`config.mk`:
```
export PLATFORM = ihp-sg13g2
export DESIGN_NAME = peristaltic_pump_ctrl
export DESIGN_NICKNAME = d
export VERILOG_FILES = /design/src/rtl/peristaltic_pump_ctrl.sv
export SDC_FILE = /design/constraint.sdc
export NUM_CORES = 1
export LEC_CHECK = 0
export BUFFER_PORTS_ARGS = -buffer_cell sg13g2_buf_4
export CORE_UTILIZATION = 45
export CTS_BUF_LIST = sg13g2_buf_4
export DETAILED_ROUTE_END_ITERATION = 10
export PLACE_DENSITY = 0.71
export SLEW_MARGIN = 20
export SYNTH_ARGS = -nofsm -noshare
export SYNTH_HDL_FRONTEND = slang
export SYNTH_SLANG_ARGS = --single-unit
```
`constraint.sdc`:
```
create_clock -name i_clk -period 3.8 [get_ports i_clk]
set_input_delay 0.19 -clock i_clk [delete_from_list [all_inputs] [get_ports i_clk]]
set_output_delay 0.19 -clock i_clk [all_outputs]
set_load 0.03 [all_outputs]
```
`src/rtl/peristaltic_pump_ctrl.sv`:
```
// Three-valve peristaltic pump sequencer: 6-phase valve pattern with programmable dwell, direction and cycle count.
// Phase pattern appears the clock after start; all outputs are registered, and reset forces every valve closed at once.
module peristaltic_pump_ctrl #(
    parameter int DWELL_W = 16,
    parameter int CNT_W   = 16
) (
    input  logic               i_clk,
    input  logic               i_rst_n,
    input  logic               i_start,
    input  logic               i_dir,
    input  logic               i_pause,
    input  logic               i_abort,
    input  logic [DWELL_W-1:0] i_dwell,
    input  logic [CNT_W-1:0]   i_n_cycles,
    output logic [2:0]         o_valve_ctrl,
    output logic               o_busy,
    output logic               o_done,
    output logic               o_aborted,
    output logic [CNT_W-1:0]   o_cycle_count,
    output logic [2:0]         o_phase
);

    typedef enum logic [1:0] {S_IDLE, S_PUMP, S_SETTLE, S_DONE} state_t;

    localparam logic [DWELL_W-1:0] DW_ONE  = {{(DWELL_W-1){1'b0}}, 1'b1};
    localparam logic [CNT_W-1:0]   CNT_ONE = {{(CNT_W-1){1'b0}}, 1'b1};
    localparam logic [2:0]         ALL_CLOSED = 3'b111;

    state_t             r_state;
    logic               r_dir;
    logic [DWELL_W-1:0] r_dwell;
    logic [DWELL_W-1:0] r_dwell_cnt;
    logic [CNT_W-1:0]   r_n_cycles;
    logic [CNT_W-1:0]   r_cycle_cnt;
    logic [2:0]         r_phase;
    logic [2:0]         r_valve;
    logic               r_busy;
    logic               r_done;
    logic               r_aborted;

    logic               w_dwell_end;
    logic [2:0]         w_next_phase;
    logic               w_cycle_end;
    logic [CNT_W-1:0]   w_cycle_inc;

    // Gray-like ring: exactly one valve toggles between neighbouring phases.
    function automatic logic [2:0] f_pattern(input logic [2:0] p);
        case (p)
            3'd0:    f_pattern = 3'b110;
            3'd1:    f_pattern = 3'b100;
            3'd2:    f_pattern = 3'b101;
            3'd3:    f_pattern = 3'b001;
            3'd4:    f_pattern = 3'b011;
            3'd5:    f_pattern = 3'b010;
            default: f_pattern = ALL_CLOSED;
        endcase
    endfunction

    always_comb begin
        w_dwell_end  = (r_dwell_cnt == (r_dwell - DW_ONE));
        if (r_dir)
            w_next_phase = (r_phase == 3'd0) ? 3'd5 : (r_phase - 3'd1);
        else
            w_next_phase = (r_phase == 3'd5) ? 3'd0 : (r_phase + 3'd1);
        w_cycle_end  = (w_next_phase == 3'd0);
        w_cycle_inc  = r_cycle_cnt + CNT_ONE;
    end

    always_ff @(posedge i_clk or negedge i_rst_n) begin
        if (!i_rst_n) begin
            r_state     <= S_IDLE;
            r_dir       <= 1'b0;
            r_dwell     <= DW_ONE;
            r_dwell_cnt <= '0;
            r_n_cycles  <= '0;
            r_cycle_cnt <= '0;
            r_phase     <= 3'd0;
            r_valve     <= ALL_CLOSED;
            r_busy      <= 1'b0;
            r_done      <= 1'b0;
            r_aborted   <= 1'b0;
        end else begin
            case (r_state)
                S_IDLE: begin
                    r_valve <= ALL_CLOSED;
                    r_done  <= 1'b0;
                    if (i_start) begin
                        r_dir       <= i_dir;
                        r_dwell     <= (i_dwell == '0) ? DW_ONE : i_dwell;
                        r_n_cycles  <= i_n_cycles;
                        r_cycle_cnt <= '0;
                        r_aborted   <= 1'b0;
                        r_dwell_cnt <= '0;
                        r_phase     <= 3'd0;
                        if (i_n_cycles == '0) begin
                            r_state <= S_DONE;
                            r_done  <= 1'b1;
                        end else begin
                            r_state <= S_PUMP;
                            r_busy  <= 1'b1;
                            r_valve <= f_pattern(3'd0);
                        end
                    end
                end
                S_PUMP: begin
                    if (i_abort) begin
                        r_state     <= S_SETTLE;
                        r_aborted   <= 1'b1;
                        r_valve     <= ALL_CLOSED;
                        r_phase     <= 3'd0;
                        r_dwell_cnt <= '0;
                    end else if (!i_pause) begin
                        if (w_dwell_end) begin
                            r_dwell_cnt <= '0;
                            if (w_cycle_end && (w_cycle_inc == r_n_cycles)) begin
                                r_cycle_cnt <= w_cycle_inc;
                                r_state     <= S_SETTLE;
                                r_valve     <= ALL_CLOSED;
                                r_phase     <= 3'd0;
                            end else begin
                                if (w_cycle_end)
                                    r_cycle_cnt <= w_cycle_inc;
                                r_phase <= w_next_phase;
                                r_valve <= f_pattern(w_next_phase);
                            end
                        end else begin
                            r_dwell_cnt <= r_dwell_cnt + DW_ONE;
                        end
                    end
                end
                S_SETTLE: begin
                    r_valve <= ALL_CLOSED;
                    if (w_dwell_end) begin
                        r_dwell_cnt <= '0;
                        r_state     <= S_DONE;
                        r_busy      <= 1'b0;
                        r_done      <= 1'b1;
                    end else begin
                        r_dwell_cnt <= r_dwell_cnt + DW_ONE;
                    end
                end
                S_DONE: begin
                    r_valve <= ALL_CLOSED;
                    r_done  <= 1'b0;
                    r_busy  <= 1'b0;
                    r_state <= S_IDLE;
                end
                default: begin
                    r_state <= S_IDLE;
                    r_valve <= ALL_CLOSED;
                    r_busy  <= 1'b0;
                    r_done  <= 1'b0;
                end
            endcase
        end
    end

    assign o_valve_ctrl  = r_valve;
    assign o_busy        = r_busy;
    assign o_done        = r_done;
    assign o_aborted     = r_aborted;
    assign o_cycle_count = r_cycle_cnt;
    assign o_phase       = r_phase;

endmodule

```
`ihp-sg13g2_excerpts/config.mk`:
```
# From ihp-sg13g2/config.mk (excerpt)
# A value set with ?= is a default, which the design's own settings replace.
export DONT_USE_CELLS += \
sg13g2_lgcp_1 \
sg13g2_sighold \
sg13g2_slgcp_1 \
sg13g2_dfrbp_2
export MIN_ROUTING_LAYER    ?= Metal2
export MAX_ROUTING_LAYER    ?= Metal5
```
`ihp-sg13g2_excerpts/tech.lef`:
```
# From ihp-sg13g2/lef/sg13g2_tech.lef (excerpt)
LAYER Metal1
  TYPE ROUTING ;
  DIRECTION HORIZONTAL ;
  PITCH 0.42 ;
  WIDTH 0.16 ;
END Metal1
LAYER Metal2
  TYPE ROUTING ;
  DIRECTION VERTICAL ;
  PITCH 0.48 ;
  WIDTH 0.20 ;
END Metal2
LAYER Metal3
  TYPE ROUTING ;
  DIRECTION HORIZONTAL ;
  PITCH 0.42 ;
  WIDTH 0.20 ;
END Metal3
LAYER Metal4
  TYPE ROUTING ;
  DIRECTION VERTICAL ;
  PITCH 0.48 ;
  WIDTH 0.20 ;
END Metal4
LAYER Metal5
  TYPE ROUTING ;
  DIRECTION HORIZONTAL ;
  PITCH 0.42 ;
  WIDTH 0.20 ;
END Metal5
# From ihp-sg13g2/lef/sg13g2_stdcell.lef (excerpt)
SITE CoreSite
  CLASS CORE ;
  SIZE 0.48 BY 3.78 ;
END CoreSite
```
`ihp-sg13g2_excerpts/setRC.tcl`:
```
# From ihp-sg13g2/setRC.tcl (excerpt)
# kohm/um and pF/um, for estimates until the routed wires are extracted.
set_layer_rc -layer Metal2 -resistance 2.53519E-03 -capacitance 1.69121E-04
set_layer_rc -layer Metal3 -resistance 1.54329E-03 -capacitance 1.82832E-04
set_layer_rc -layer Metal4 -resistance 6.31424E-04 -capacitance 1.66454E-04
set_layer_rc -layer Metal5 -resistance 6.84051E-04 -capacitance 8.57431E-05
set_wire_rc -signal -resistance 2.07259E-03 -capacitance 1.73072E-04
set_wire_rc -clock -resistance 2.48603E-03 -capacitance 1.44812E-04
```
`ihp-sg13g2_excerpts/cells.lib`:
```
/* Parts of the Liberty data used for synthesis and timing (excerpt, values as in the source). It
   holds, for a selection of cell families, the type with the most instances after synthesis of the
   first run. Some cells of the worst setup path after layout of the first run are included. Delay
   tables are given for some arcs of that path, cut to the rows and columns near its slews and
   loads. Where several tables fit an arc's edges, the slowest sets its delay; tables that set no
   delay on this path are left out. Everything else is left out. */
/* ihp-sg13g2/lib/sg13g2_stdcell_typ_1p20V_25C.lib */
library (sg13g2_stdcell_typ_1p20V_25C) {
  delay_model : table_lookup;
  capacitive_load_unit (1,pf);
  leakage_power_unit : "1pW";
  time_unit : "1ns";
  voltage_unit : "1V";
  nom_temperature : 25;
  nom_voltage : 1.2;
  operating_conditions (sg13g2_stdcell_typ_1p20V_25C) {
    process : 1;
    temperature : 25;
    voltage : 1.2;
  }
  lu_table_template (TIMING_DELAY_7x7ds1) {
    variable_1 : input_net_transition;
    variable_2 : total_output_net_capacitance;
  }
  cell (sg13g2_a21o_1) {
    area : 12.7008;
    pin (X) {
      direction : "output";
      function : "((A1*A2)+B1)";
      timing () {
        related_pin : "A2";
        timing_sense : positive_unate;
        timing_type : combinational;
        when : "!B1";
        cell_fall (TIMING_DELAY_7x7ds1) {
          index_1 ("0.0186, 0.0966, 0.174, 0.3294, 0.6408");
          index_2 ("0.001, 0.0234, 0.039");
          values ( \
            "0.100553, 0.165033, 0.201213", \
            "0.131804, 0.196942, 0.23306", \
            "0.153553, 0.220067, 0.256482", \
            "0.18601, 0.25557, 0.292401", \
            "0.229472, 0.306266, 0.343796" \
          );
        }
      }
    }
    pin (A1) {
      direction : "input";
      capacitance : 0.00271758;
      rise_capacitance : 0.00270998;
      fall_capacitance : 0.00272519;
    }
    pin (A2) {
      direction : "input";
      capacitance : 0.00280734;
      rise_capacitance : 0.00285139;
      fall_capacitance : 0.00276328;
    }
    pin (B1) {
      direction : "input";
      capacitance : 0.00263163;
      rise_capacitance : 0.00269596;
      fall_capacitance : 0.00256731;
    }
  }
  cell (sg13g2_and3_1) {
    area : 12.7008;
    pin (X) {
      direction : "output";
      function : "(A*B*C)";
      timing () {
        related_pin : "C";
        timing_sense : positive_unate;
        timing_type : combinational;
        cell_rise (TIMING_DELAY_7x7ds1) {
          index_1 ("0.174, 0.3294, 0.6408");
          index_2 ("0.0234, 0.039");
          values ( \
            "0.230248, 0.274508", \
            "0.264937, 0.309197", \
            "0.31692, 0.361601" \
          );
        }
      }
    }
    pin (A) {
      direction : "input";
      capacitance : 0.00253572;
      rise_capacitance : 0.0025286;
      fall_capacitance : 0.00254283;
    }
    pin (B) {
      direction : "input";
      capacitance : 0.00251441;
      rise_capacitance : 0.00255653;
      fall_capacitance : 0.00247229;
    }
    pin (C) {
      direction : "input";
      capacitance : 0.00252248;
      rise_capacitance : 0.00257661;
      fall_capacitance : 0.00246835;
    }
  }
  cell (sg13g2_dfrbpq_1) {
    area : 48.9888;
    cell_leakage_power : 510.516;
    pin (Q) {
      direction : "output";
      function : "IQ";
      timing () {
        related_pin : "CLK";
        timing_sense : non_unate;
        timing_type : rising_edge;
        cell_fall (TIMING_DELAY_7x7ds1) {
          index_1 ("0.0186, 0.0966");
          index_2 ("0.001, 0.0234, 0.039");
          values ( \
            "0.154285, 0.209118, 0.243731", \
            "0.191894, 0.246853, 0.281603" \
          );
        }
      }
    }
    pin (CLK) {
      direction : "input";
      capacitance : 0.00276968;
      rise_capacitance : 0.00296935;
      fall_capacitance : 0.00253673;
    }
    pin (D) {
      direction : "input";
      capacitance : 0.00141962;
      rise_capacitance : 0.00140953;
      fall_capacitance : 0.00142972;
    }
    pin (RESET_B) {
      direction : "input";
      capacitance : 0.00508666;
      rise_capacitance : 0.00509659;
      fall_capacitance : 0.00507838;
    }
    ff (IQ,IQN) {
      clear : "RESET_B'";
      clocked_on : "CLK";
      next_state : "D";
    }
  }
  cell (sg13g2_mux2_1) {
    area : 18.144;
    cell_leakage_power : 246.339;
    pin (X) {
      direction : "output";
      function : "(!S*A0)+(S*A1)";
    }
    pin (A0) {
      direction : "input";
      capacitance : 0.00278055;
      rise_capacitance : 0.00282301;
      fall_capacitance : 0.00273808;
    }
    pin (A1) {
      direction : "input";
      capacitance : 0.00288461;
      rise_capacitance : 0.0029269;
      fall_capacitance : 0.00284232;
    }
    pin (S) {
      direction : "input";
      capacitance : 0.00505031;
      rise_capacitance : 0.00509659;
      fall_capacitance : 0.00500403;
    }
  }
  cell (sg13g2_nand3_1) {
    area : 9.072;
    pin (Y) {
      direction : "output";
      function : "!(A*B*C)";
      timing () {
        related_pin : "C";
        timing_sense : negative_unate;
        timing_type : combinational;
        cell_fall (TIMING_DELAY_7x7ds1) {
          index_1 ("0.0966, 0.174, 0.3294");
          index_2 ("0.0234, 0.039, 0.0648");
          values ( \
            "0.223763, 0.317191, 0.471129", \
            "0.250183, 0.344842, 0.499122", \
            "0.295429, 0.395541, 0.55316" \
          );
        }
      }
    }
    pin (A) {
      direction : "input";
      capacitance : 0.00287977;
      rise_capacitance : 0.00291574;
      fall_capacitance : 0.0028438;
    }
    pin (B) {
      direction : "input";
      capacitance : 0.00300949;
      rise_capacitance : 0.00311491;
      fall_capacitance : 0.00290407;
    }
    pin (C) {
      direction : "input";
      capacitance : 0.00297917;
      rise_capacitance : 0.00310025;
      fall_capacitance : 0.00285809;
    }
  }
  cell (sg13g2_nand4_1) {
    area : 10.8864;
    pin (Y) {
      direction : "output";
      function : "!(A*B*C*D)";
      timing () {
        related_pin : "D";
        timing_sense : negative_unate;
        timing_type : combinational;
        cell_fall (TIMING_DELAY_7x7ds1) {
          index_1 ("0.0966, 0.174");
          index_2 ("0.001, 0.0234");
          values ( \
            "0.108794, 0.289985", \
            "0.1265, 0.313436" \
          );
        }
      }
    }
    pin (A) {
      direction : "input";
      capacitance : 0.00287103;
      rise_capacitance : 0.00290247;
      fall_capacitance : 0.00283958;
    }
    pin (B) {
      direction : "input";
      capacitance : 0.00301034;
      rise_capacitance : 0.00310698;
      fall_capacitance : 0.00291369;
    }
    pin (C) {
      direction : "input";
      capacitance : 0.00302907;
      rise_capacitance : 0.00313842;
      fall_capacitance : 0.00291972;
    }
    pin (D) {
      direction : "input";
      capacitance : 0.00299934;
      rise_capacitance : 0.00312127;
      fall_capacitance : 0.00287742;
    }
  }
  cell (sg13g2_nor2_1) {
    area : 7.2576;
    cell_leakage_power : 82.9235;
    pin (Y) {
      direction : "output";
      function : "!(A+B)";
    }
    pin (A) {
      direction : "input";
      capacitance : 0.00304068;
      rise_capacitance : 0.00301218;
      fall_capacitance : 0.00306918;
    }
    pin (B) {
      direction : "input";
      capacitance : 0.00291906;
      rise_capacitance : 0.00299277;
      fall_capacitance : 0.00284534;
    }
  }
  cell (sg13g2_nor4_2) {
    area : 21.7728;
    pin (Y) {
      direction : "output";
      function : "!(A+B+C+D)";
      timing () {
        related_pin : "A";
        timing_sense : negative_unate;
        timing_type : combinational;
        cell_rise (TIMING_DELAY_7x7ds1) {
          index_1 ("0.0186, 0.0966");
          index_2 ("0.001, 0.0468");
          values ( \
            "0.111204, 0.386114", \
            "0.13666, 0.41212" \
          );
        }
      }
    }
    pin (A) {
      direction : "input";
      capacitance : 0.00575888;
      rise_capacitance : 0.00569235;
      fall_capacitance : 0.0058254;
    }
    pin (B) {
      direction : "input";
      capacitance : 0.00571716;
      rise_capacitance : 0.00569981;
      fall_capacitance : 0.0057345;
    }
    pin (C) {
      direction : "input";
      capacitance : 0.00567206;
      rise_capacitance : 0.00570015;
      fall_capacitance : 0.00564397;
    }
    pin (D) {
      direction : "input";
      capacitance : 0.00553397;
      rise_capacitance : 0.00571868;
      fall_capacitance : 0.00534926;
    }
  }
  cell (sg13g2_or3_1) {
    area : 12.7008;
    pin (X) {
      direction : "output";
      function : "(A+B+C)";
      timing () {
        related_pin : "B";
        timing_sense : positive_unate;
        timing_type : combinational;
        cell_fall (TIMING_DELAY_7x7ds1) {
          index_1 ("0.174, 0.3294");
          index_2 ("0.001, 0.0234");
          values ( \
            "0.177169, 0.254006", \
            "0.209146, 0.28931" \
          );
        }
      }
    }
    pin (A) {
      direction : "input";
      capacitance : 0.00259423;
      rise_capacitance : 0.00260481;
      fall_capacitance : 0.00258366;
    }
    pin (B) {
      direction : "input";
      capacitance : 0.00252763;
      rise_capacitance : 0.00256438;
      fall_capacitance : 0.00249088;
    }
    pin (C) {
      direction : "input";
      capacitance : 0.00240308;
      rise_capacitance : 0.00249939;
      fall_capacitance : 0.00230678;
    }
  }
}
```
# After elaboration in Yosys (flattened, before gate mapping)

Cells that the tools add are included.

Register bits after elaboration: 76
Word-level logic and storage cells: 105

Reductions and logical operators: 19
Mux-type cells: 48
Eq/ne operators: 22
Add/subtract/negate cells: 5

Operators with widths:

| kind                                               | number |
|---|---|
| 2-to-1 mux 16 bit                                  | 10 |
| one-hot mux 16 bit (3 select lines)                | 1 |
| 2-to-1 mux 3 bit                                   | 12 |
| adder 16 x 1 -> 16 bit, second input constant      | 2 |
| == test 16 bit                                     | 2 |
| zero test 16 bit                                   | 2 |
| one-hot mux 16 bit (2 select lines)                | 1 |
| one-hot mux 3 bit (6 select lines)                 | 1 |
| subtractor 16 x 1 -> 16 bit, second input constant | 1 |
| 2-to-1 mux 2 bit                                   | 7 |
| != test 2 bit, second input constant               | 7 |
| != test 3 bit, second input constant               | 4 |
| 2-to-1 mux 1 bit                                   | 10 |
| == test 3 bit, second input constant               | 3 |
| one-hot mux 3 bit (3 select lines)                 | 1 |
| one-hot mux 2 bit (4 select lines)                 | 1 |
| AND reduction 4 bit                                | 2 |
| == test 3 x 2 -> 1 bit, second input constant      | 2 |
| zero test 3 bit                                    | 2 |
| one-hot mux 1 bit (3 select lines)                 | 2 |
| one-hot mux 3 bit (2 select lines)                 | 1 |
| AND reduction 2 bit                                | 3 |
| AND reduction 3 bit                                | 2 |
| AND reduction 6 bit                                | 1 |
| 12 further kinds                                   | 14 |

# Longest topological paths before layout

Gate-level depths: netlist of the first run.

Depth in word-level cells: 10
Depth in mapped cells: 12
Gate-level depth less buffers: 8

# Worst setup path after synthesis of the first run

OpenSTA, ideal clock, no wires.

Kind: reg-to-reg
From: register r_cycle_cnt[2] (netlist: o_cycle_count[2])
To: register r_state[0]
Path slack: 2.048 ns
Buffers on the path: 2
Library setup time: 0.119 ns
Cell stages (with the launch flop): 11
Data required time: 3.681 ns
Data arrival time: 1.633 ns
Path through: dfrbpq_1 -> buf_2 -> nand4_1 -> buf_2 -> nor3_1 -> mux2_1 -> a22oi_1 -> and4_1 -> nand4_1 -> nor2b_1 -> a21o_1

Cells in the longest elaborated chain, start to end: 5

Ends and longest elaborated chain:

| element                       | line | RTL |
|---|---|---|
| start: declaration            | 34   | `logic [CNT_W-1:0] r_cycle_cnt;` |
| start signal: assignment      | 116  | `r_cycle_cnt <= w_cycle_inc;` |
| start signal: assignment      | 122  | `r_cycle_cnt <= w_cycle_inc;` |
| adder 16 x 1 -> 16 bit        | 66   | `w_cycle_inc = r_cycle_cnt + CNT_ONE;` |
| == test 16 bit                | 115  | `if (w_cycle_end && (w_cycle_inc == r_n_cycles)) begin` |
| logical AND 1 bit             | 115  |  |
| != test 3 bit (no line)       | -    |  |
| AND reduction 5 bit (no line) | -    |  |
| end signal: assignment        | 107  | `r_state <= S_SETTLE;` |
| end signal: assignment        | 117  | `r_state <= S_SETTLE;` |
| end signal: assignment        | 135  | `r_state <= S_DONE;` |
| end: declaration              | 29   | `state_t r_state;` |

Every way passes these cells.
A chain may end at the register's enable or synchronous reset.

# Final worst setup path of the first run

From: register r_dwell[3]
To: register r_phase[2] (netlist: o_phase[2])

Cells in the longest elaborated chain, start to end: 4

Ends and longest elaborated chain:

| element                       | line | RTL |
|---|---|---|
| start: declaration            | 31   | `logic [DWELL_W-1:0] r_dwell;` |
| start signal: assignment      | 89   | `r_dwell <= (i_dwell == '0) ? DW_ONE : i_dwell;` |
| subtractor 16 x 1 -> 16 bit   | 60   | `w_dwell_end = (r_dwell_cnt == (r_dwell - DW_ONE));` |
| == test 16 bit                | 60   |  |
| != test 3 bit (no line)       | -    |  |
| AND reduction 4 bit (no line) | -    |  |
| end signal: assignment        | 123  | `r_phase <= w_next_phase;` |
| end: declaration              | 35   | `logic [2:0] r_phase;` |

Every way passes these cells.

# Use of the excerpt's cells after synthesis of the first run

Cells by type:

| cell             | number | area (um^2) |
|---|---|---|
| dfrbpq_1         | 76     | 3,723.1 |
| nor2_1           | 43     | 312.1 |
| mux2_1           | 41     | 743.9 |
| nand3_1          | 33     | 299.4 |
| a21o_1           | 14     | 177.8 |
| nand4_1          | 14     | 152.4 |
| nor4_2           | 5      | 108.9 |
| and3_1           | 5      | 63.5 |
| or3_1            | 5      | 63.5 |
| other types (29) | 299    | 3,135.1 |
| all cells        | 535    | 8,779.7 |

# Cell delays on the worst setup path of the routed design of the first run

Loads are pin plus wire capacitance. Wire resistance can move a delay away from a plain table lookup.

Kind: reg-to-reg
Clock arrival at the launching flip-flop: 0.2825 ns

Arc by arc:

| cell     | timing arc | transitions | input wire delay (ns) | input transition (ns) | fanout | load (pF) | arc delay (ns) |
|---|---|---|---|---|---|---|---|
| dfrbpq_1 | CLK->Q     | rise->fall  | 0.0000                | 0.0430                | 6      | 0.0261    | 0.2268 |
| nor4_2   | A->Y       | fall->rise  | 0.0001                | 0.0857                | 2      | 0.0103    | 0.1892 |
| nand4_1  | D->Y       | rise->fall  | 0.0001                | 0.1478                | 5      | 0.0219    | 0.2928 |
| or3_1    | B->X       | fall->fall  | 0.0002                | 0.2757                | 1      | 0.0045    | 0.2105 |
| a221oi_1 | A2->Y      | fall->rise  | 0.0000                | 0.0424                | 2      | 0.0092    | 0.2014 |
| and3_1   | C->X       | rise->rise  | 0.0001                | 0.1783                | 8      | 0.0388    | 0.2745 |
| nand3_1  | C->Y       | rise->fall  | 0.0008                | 0.1672                | 8      | 0.0389    | 0.3413 |
| a21o_1   | A2->X      | fall->fall  | 0.0004                | 0.3350                | 2      | 0.0083    | 0.2094 |
| a21o_1   | A2->X      | fall->fall  | 0.0001                | 0.0466                | 1      | 0.0025    | 0.1160 |

Data arrival time: 2.3461 ns
Data required time: 3.9706 ns
Path slack: 1.6245 ns

==> impl_metrics.env, run 1 <==
export IMPL_status="finished with violations"
export IMPL_violations="fanout limit"
export IMPL_cts_sinks=76
export IMPL_p_leak_nw=626.1
export IMPL_critPathMaxFanout=8
export IMPL_die_area_mm2=0.03051
export IMPL_numCtsBuffers=17
export IMPL_rr_worst_depth=8
export IMPL_synth_comb_area_leader="simple AND/OR/NAND/NOR gates"
export IMPL_setup_worst_path_end_class="register"
export IMPL_rows=36
export IMPL_worstSetupStartpoint="r_dwell[3]"
export IMPL_ys_seq_area_frac=0.4241
export IMPL_drc_errors=0
export IMPL_tightest_slew_ns=0.5731
export IMPL_wire_per_inst_um=27.64
export IMPL_post_cts_resize_count=0
export IMPL_synth_compound_area_share=0.1058
export IMPL_max_vdd_ir_drop_mv=3.522
export IMPL_drive_gt1_frac=0.1656
export IMPL_critPathSlowestCell="nand3_1"
export IMPL_grt_pass1_wl_um=27200
export IMPL_fmax_mhz=459.7
export IMPL_rsz0062_at_grt="no"
export IMPL_cts_tree="built"
export IMPL_ys_types=38
export IMPL_fin_crit_ns=2.176
export IMPL_placed_cell_area_mm2=0.009448
export IMPL_grt_max_degree=17
export IMPL_setup_tns_ns=0
export IMPL_synthesis_nets=573
export IMPL_port_buffers=62
export IMPL_clk_pin_slew_worst_paths_ns=0.05
export IMPL_hpwl_um=13380
export IMPL_whs_path_depth=3
export IMPL_place_inst=589
export IMPL_clockRootBuffer="buf_4"
export IMPL_synth_xor_area_frac=0.06282
export IMPL_drv_slew=0
export IMPL_final_area_mm2=0.009716
export IMPL_area_growth_syn_to_layout_pct=10.66
export IMPL_crit_top_cell="a21o_1"
export IMPL_postCtsSetupRepairBufs=0
export IMPL_required_ns=3.97
export IMPL_wirelength_um=16860
export IMPL_endpoint="o_phase[2]"
export IMPL_ios=63
export IMPL_timing_final_hold_violations=0
export IMPL_via_count=4086
export IMPL_setup_viol=0
export IMPL_reg2reg_from="r_dwell[3]"
export IMPL_period_share=0.5725
export IMPL_gp_congestion=0.5489
export IMPL_grt_antenna_before_repair=0
export IMPL_vias_per_cell=6.698
export IMPL_htree_num_levels=4
export IMPL_syn_cell_area_mm2=0.008780
export IMPL_rrSetupSlack_ns=1.62
export IMPL_yosys_register_bits=76
export IMPL_path_cells="nor4_2 -> nand4_1 -> or3_1 -> a221oi_1 -> and3_1 -> nand3_1 -> a21o_1 -> a21o_1"
export IMPL_cp_start_kind="register"
export IMPL_grt_overflow_total=0
export IMPL_track_usage=0.07709
export IMPL_power_density_mw_per_mm2=276.7
export IMPL_arrival_ns=2.35
export IMPL_max_slew_margin=0.7715
export IMPL_hold_class="primary input to register"
export IMPL_ys_warn_count=1
export IMPL_holdBufCountCts=0
export IMPL_synth_cells=535
export IMPL_first_global_vias=4158
export IMPL_num_antenna_cells=0
export IMPL_worstHoldStart="i_dwell[9]"
export IMPL_clk_path_buf_depth=2
export IMPL_rr_endpoint="o_phase[2]"
export IMPL_instances_no_fill=610
export IMPL_tap_cells=0
export IMPL_drv_fanout=1
export IMPL_drv_cap=0
export IMPL_core_mm2=0.01894
export IMPL_die_height_um=174.7
export IMPL_die_x_um=174.7
export IMPL_drtPass1Iterations=4
export IMPL_start_util=0.4635
export IMPL_synth_simple_gate_area_frac=0.2501
export IMPL_cp_slowest_stage_delay_ns=0.34
export IMPL_clock_skew_final_ns=0.006331
export IMPL_ant_nets=0
export IMPL_nets=646
export IMPL_synth_mux_area_frac=0.09155
export IMPL_dr_first_iter_drc_count=231
export IMPL_clk_latency_ns=0.29
export IMPL_syn_area_per_cell_um2=16.41
export IMPL_path_class="register to register"
export IMPL_filler_cell_count=1091
==> cells in the mapped netlist, drive strengths merged <==
master | number | area, um2
nand2 | 24 | 188.7
nor4 | 20 | 272.2
mux2 | 44 | 803.8
or4 | 2 | 30.84
inv | 20 | 112.5
nand2b | 16 | 145.2
or2 | 6 | 56.25
xnor2 | 20 | 290.3
a22oi | 6 | 65.09
and3 | 5 | 63.50
and2 | 11 | 99.79
a221oi | 4 | 58.06
and4 | 8 | 117.9
o21ai | 41 | 372.0
a21oi | 27 | 255.8
nor2 | 46 | 344.7
buf | 40 | 464.5
nor2b | 8 | 72.58
nand3b | 12 | 152.4
nand3 | 33 | 299.4
dfrbpq | 76 | 3723
nand4 | 14 | 152.4
nor3 | 15 | 136.1
or3 | 5 | 63.50
a21o | 14 | 177.8
xor2 | 18 | 261.3
==> per-stage QoR <==
step	power, mW	hold slack (ns)	setup slack [ns]	utilization
after CTS	2.699	0.05613	1.667	0.5129
after global routing	2.837	0.05546	1.472	0.5129
final	2.689	0.07591	1.624	0.5129
after global placement	2.313	0.2804	1.781	0.4988
after detailed placement	2.344	0.2815	1.689	0.4988
after floorplan	2.165	0.2662	2.048	-
==> layout make-up <==
cell class                      count  area (um2)  area share
Sequential cell                    76        3723      0.3832
Timing Repair Buffer               94        1132      0.1165
Inverter                           20       112.5     0.01158
Clock inverter                      4       21.77    0.002241
Clock buffer                       17       246.8     0.02540
Multi-Input combinational cell    399        4480      0.4611
==> sequential cells by signal, indices dropped and copies added, names as in the netlist <==
name           cells
r_dwell           16
o_done             1
o_aborted          1
r_dir              1
o_phase            3
o_cycle_count     16
o_busy             1
o_valve_ctrl       3
r_n_cycles        16
r_dwell_cnt       16
r_state            2
==> per-layer routing <==
metal / global-route usage / routed length (um) / vias to the layer above
Metal5: 0 / 17 / -
Metal1: - / - / 2092
Metal2: 0.1955 / 8666 / 1870
Metal3: 0.1212 / 7567 / 120
Metal4: 0 / 606 / 4
==> critical path, delay by kind of cell, from the launching register on <==
family	cells	cell delay, ns
AND/OR/NAND/NOR	5	1.30
AO/OA/AOI/OAI	3	0.53
flip-flops	1	0.23
==> logic make-up (layout without fill, tap and decap cells) <==
kind of cell / count (synthesis) / count (layout)
AO/OA/AOI/OAI: 92 / 92
XOR/XNOR: 38 / 38
buffers and inverters: 60 / 135
flip-flops: 76 / 76
multiplexers: 44 / 44
AND/OR/NAND/NOR: 225 / 225
==> cell usage in the layout (no fill, tap or decap), types with 6 or more instances in the layout <==
master,netlist,layout
a22oi_1,6,6
nand2b_1,16,16
buf_1,19,32
nand3_1,33,33
a21oi_1,25,25
nand4_1,14,14
inv_1,18,22
nor3_1,15,15
and4_1,7,7
and2_1,11,11
nor4_1,15,15
buf_4,9,79
mux2_1,41,41
xnor2_1,20,20
xor2_1,18,18
nor2b_1,8,8
nand2_1,20,20
o21ai_1,41,41
nand3b_1,12,12
nor2_1,43,43
dfrbpq_1,76,76
a21o_1,14,14
==> report_power, final <==
group / switching (mW) / internal, mW / total, mW
clock: 0.186 / 0.166 / 0.352
combinational: 0.392 / 0.399 / 0.790
sequential: 0.167 / 1.38 / 1.55
total: 0.744 / 1.94 / 2.69
==> worst min-delay path by stage <==
stage                       to
2_1_floorplan  o_valve_ctrl[0]
3_3_place_gp   o_valve_ctrl[0]
3_5_place_dp   o_valve_ctrl[0]
4_1_cts             r_dwell[9]
5_1_grt             r_dwell[9]
6_report            r_dwell[9]
Power figures use the tool's default switching activity.
==> run 2: changes to the inputs <==
Settings changed: ABC_AREA set to 1.
Clock period 3.8 ns to 2.1 ns, I/O delays scaled along.
==> run 2 against run 1 <==
  * The flow still finishes with violations (fanout limit)
  * Synthesized area fell by 4.2%
  * Fmax grew 4.7%
  * Sequential share of layout area is 2.6 points lower
  * Non-clock buffer count is 55 higher
  * Critical endpoint is now o_cycle_count[0]
  * Highest routed layer unchanged
==> impl_metrics.env, run 2 <==
export IMPL_clkPwrFrac=0.125
export IMPL_core_mm2=0.01804
export IMPL_pwr_share_seq=0.537
export IMPL_drv_cap=0
export IMPL_via_count=4398
export IMPL_wire_per_inst_um=22.07
export IMPL_reg2reg_from="r_dwell[0]"
export IMPL_numCtsBuffers=17
export IMPL_power_density_mw_per_mm2=488.9
export IMPL_num_antenna_cells=0
export IMPL_rsz0062_at_grt="yes"
export IMPL_synthTopCellsByArea="dfrbpq_1 44%, nand2_1 11%, nor2_1 7.3%"
export IMPL_cp_start_kind="register"
export IMPL_tap_cells=0
export IMPL_die_area_mm2=0.02949
export IMPL_setup_worst_path_end_class="register"
export IMPL_critPathMaxFanout=7
export IMPL_multi_input_area_mm2=0.004311
export IMPL_grt_pass1_wl_um=26400
export IMPL_timing_final_hold_violations=0
export IMPL_period_share=0.9894
export IMPL_max_slew_margin=0.8539
export IMPL_ys_warn_count=1
export IMPL_max_vdd_ir_drop_mv=6.688
export IMPL_first_global_vias=4444
export IMPL_gp_congestion=0.5214
export IMPL_intPower_mw=3.578
export IMPL_rows=35
export IMPL_required_ns=2.28
export IMPL_nets=798
export IMPL_dr_first_iter_drc_count=245
export IMPL_die_height_um=171.7
export IMPL_wirelength_um=16820
export IMPL_worstHoldStart="i_dwell[12]"
export IMPL_fmax_mhz=481.3
export IMPL_ys_seq_area_frac=0.4425
export IMPL_port_buffers=62
export IMPL_grt_overflow_total=0
export IMPL_grt_antenna_before_repair=0
export IMPL_clockRootBuffer="buf_4"
export IMPL_clk_latency_ns=0.29
export IMPL_drive_gt1_frac=0.1837
export IMPL_synth_top_area_frac=0.4425
export IMPL_filler_cell_count=986
export IMPL_grt_max_degree=17
export IMPL_drv_fanout=1
export IMPL_synth_top_area_cell="dfrbpq_1"
export IMPL_ios=63
export IMPL_regArea_mm2=0.003729
export IMPL_htree_num_levels=4
export IMPL_rr_worst_depth=20
export IMPL_vias_per_cell=5.772
export IMPL_whs_path_depth=3
export IMPL_violations="fanout limit"
export IMPL_ant_nets=0
export IMPL_worstSetupStartpoint="r_dwell[0]"
export IMPL_tightest_slew_ns=0.3662
export IMPL_yosysMostFrequentCell="nand2_1"
export IMPL_arrival_ns=2.25
export IMPL_setup_tns_ns=0
export IMPL_cts_tree="built"
export IMPL_final_common_cell="nand2_1"
export IMPL_p_sw_mw=1.532
export IMPL_hpwl_um=13130
export IMPL_clk_path_buf_depth=2
export IMPL_drv_slew=0
export IMPL_syn_cell_area_mm2=0.008413
export IMPL_layout_common_cells="117 x nand2_1, 84 x buf_4, 83 x nor2_1, 73 x dfrbpq_1, 60 x inv_1"
export IMPL_switching_share=0.2997
export IMPL_syn_area_per_cell_um2=13.88
export IMPL_grt_util_metal4=0.003078
export IMPL_path_class="register to register"
export IMPL_drtPass1Iterations=5
export IMPL_synthesis_nets=644
export IMPL_synth_ff_type="dfrbpq_1"
export IMPL_metal3_usage=0.1208
export IMPL_clock_skew_final_ns=0.01049
export IMPL_start_util=0.4665
export IMPL_die_x_um=171.7
export IMPL_hold_class="primary input to register"
export IMPL_synth_cells=606
export IMPL_drc_errors=0
export IMPL_placed_cell_area_mm2=0.009536
export IMPL_clk_pin_slew_worst_paths_ns=0.04
export IMPL_fin_util=0.5796
export IMPL_grt_busiest_layer="Metal2"
export IMPL_status="finished with violations"
export IMPL_yosys_register_bits=76
export IMPL_fin_crit_ns=2.078
export IMPL_grtUsagemetal2=0.1945
export IMPL_pwr_share_comb=0.338
export IMPL_cts_sinks=76
export IMPL_ys_types=27
export IMPL_synthTopCellsByCount="125 x nand2_1, 85 x nor2_1, 76 x dfrbpq_1, 56 x inv_1, 49 x nand3_1"
export IMPL_track_usage=0.07759
export IMPL_final_area_mm2=0.01045
export IMPL_setup_viol=0
export IMPL_area_growth_syn_to_layout_pct=24.24
export IMPL_p_leak_nw=537.0
## run 2: changes by cell type after synthesis, sizes merged, moves of 16 or more
cell / change
mux2: -31
buf: -26
nand2: +125
inv: +37
o21ai: -29
nor2: +42
nand3: +16
## run 2: per-stage QoR
| step | cells | power (mW) | setup slack [ns] | hold slack [ns] |
|---|---|---|---|---|
| global route | 762 | 5.443 | -0.1753 | 0.003196 |
| finish | 762 | 5.110 | 0.02223 | 0.01709 |
| CTS | 738 | 5.054 | 0.002228 | 0.0003190 |
| detailed placement | 700 | 4.400 | -0.02328 | 0.2883 |
| floorplan | 606 | 3.890 | 0.08026 | 0.2020 |
| global placement | 700 | 4.357 | 0.07783 | 0.2818 |
## run 2: worst max-delay path, cell delays in order (launching register included)
cell	delay [ns]
dfrbpq_1	0.19
inv_2	0.03
nor3_2	0.11
nand4_1	0.20
nor3_2	0.15
nand3_1	0.10
buf_4	0.10
nor2_2	0.05
nand3_1	0.10
buf_1	0.11
nand2_1	0.06
nand2_2	0.05
nand2_2	0.04
nand3_1	0.10
nor2_2	0.12
nand2_2	0.06
nand2_2	0.07
nand2_2	0.12
buf_4	0.13
nand2_1	0.04
nand2_1	0.04
## run 2: cell type report
type | instances | area share
clock buffer | 17 | 0.02361
clock inverter | 4 | 0.002083
inverter | 57 | 0.02986
multi-input combinational | 459 | 0.4124
sequential | 76 | 0.3567
timing repair buffer | 149 | 0.1753
## run 2: layer usage
layer,vias to the layer above,share of wire,wire (um)
Metal1,2344,-,-
Metal2,1925,0.54,9125
Metal3,123,0.42,6983
Metal4,6,0.041,688
Metal5,-,0.0014,23
## run 2: what timing repair did
action                                  CTS  global route
setup buffers                             1            15
gates cloned                              0             0
hold buffers                             16             9
pin swaps                                 1            12
endpoints found under the setup margin    9            39
resized for setup                         0            28
endpoints found under the hold margin    16             9
## run 2: path summary, 6_finish.rpt
| check | endpoint | slack [ns] |
|---|---|---|
| worst max register to register | o_cycle_count[0] | 0.02 |
| max in group asynchronous | r_n_cycles[12] | 1.38 |
| worst max-delay path | o_cycle_count[0] | 0.02 |
| min in group asynchronous | r_dwell_cnt[13] | 0.04 |
| worst min register to register | o_busy | 0.29 |
| worst min-delay path | r_dwell[12] | 0.02 |
## run 2: cell families after synthesis
logic type / synth area share
buf+inv: 0.05197
compound gates: 0.05197
simple gates: 0.3599
flops: 0.4425
mux: 0.02804
xor+xnor: 0.06556
## run 2: power by group through the flow
| stage | Combinational [mW] | Clock (mW) | Sequential [mW] |
|---|---|---|---|
| detailed placement | 1.63 | 0 | 2.77 |
| CTS | 1.65 | 0.651 | 2.75 |
| global route | 1.95 | 0.711 | 2.79 |
| global placement | 1.59 | 0 | 2.77 |
| floorplan | 1.13 | 0 | 2.76 |
| finish | 1.73 | 0.636 | 2.75 |
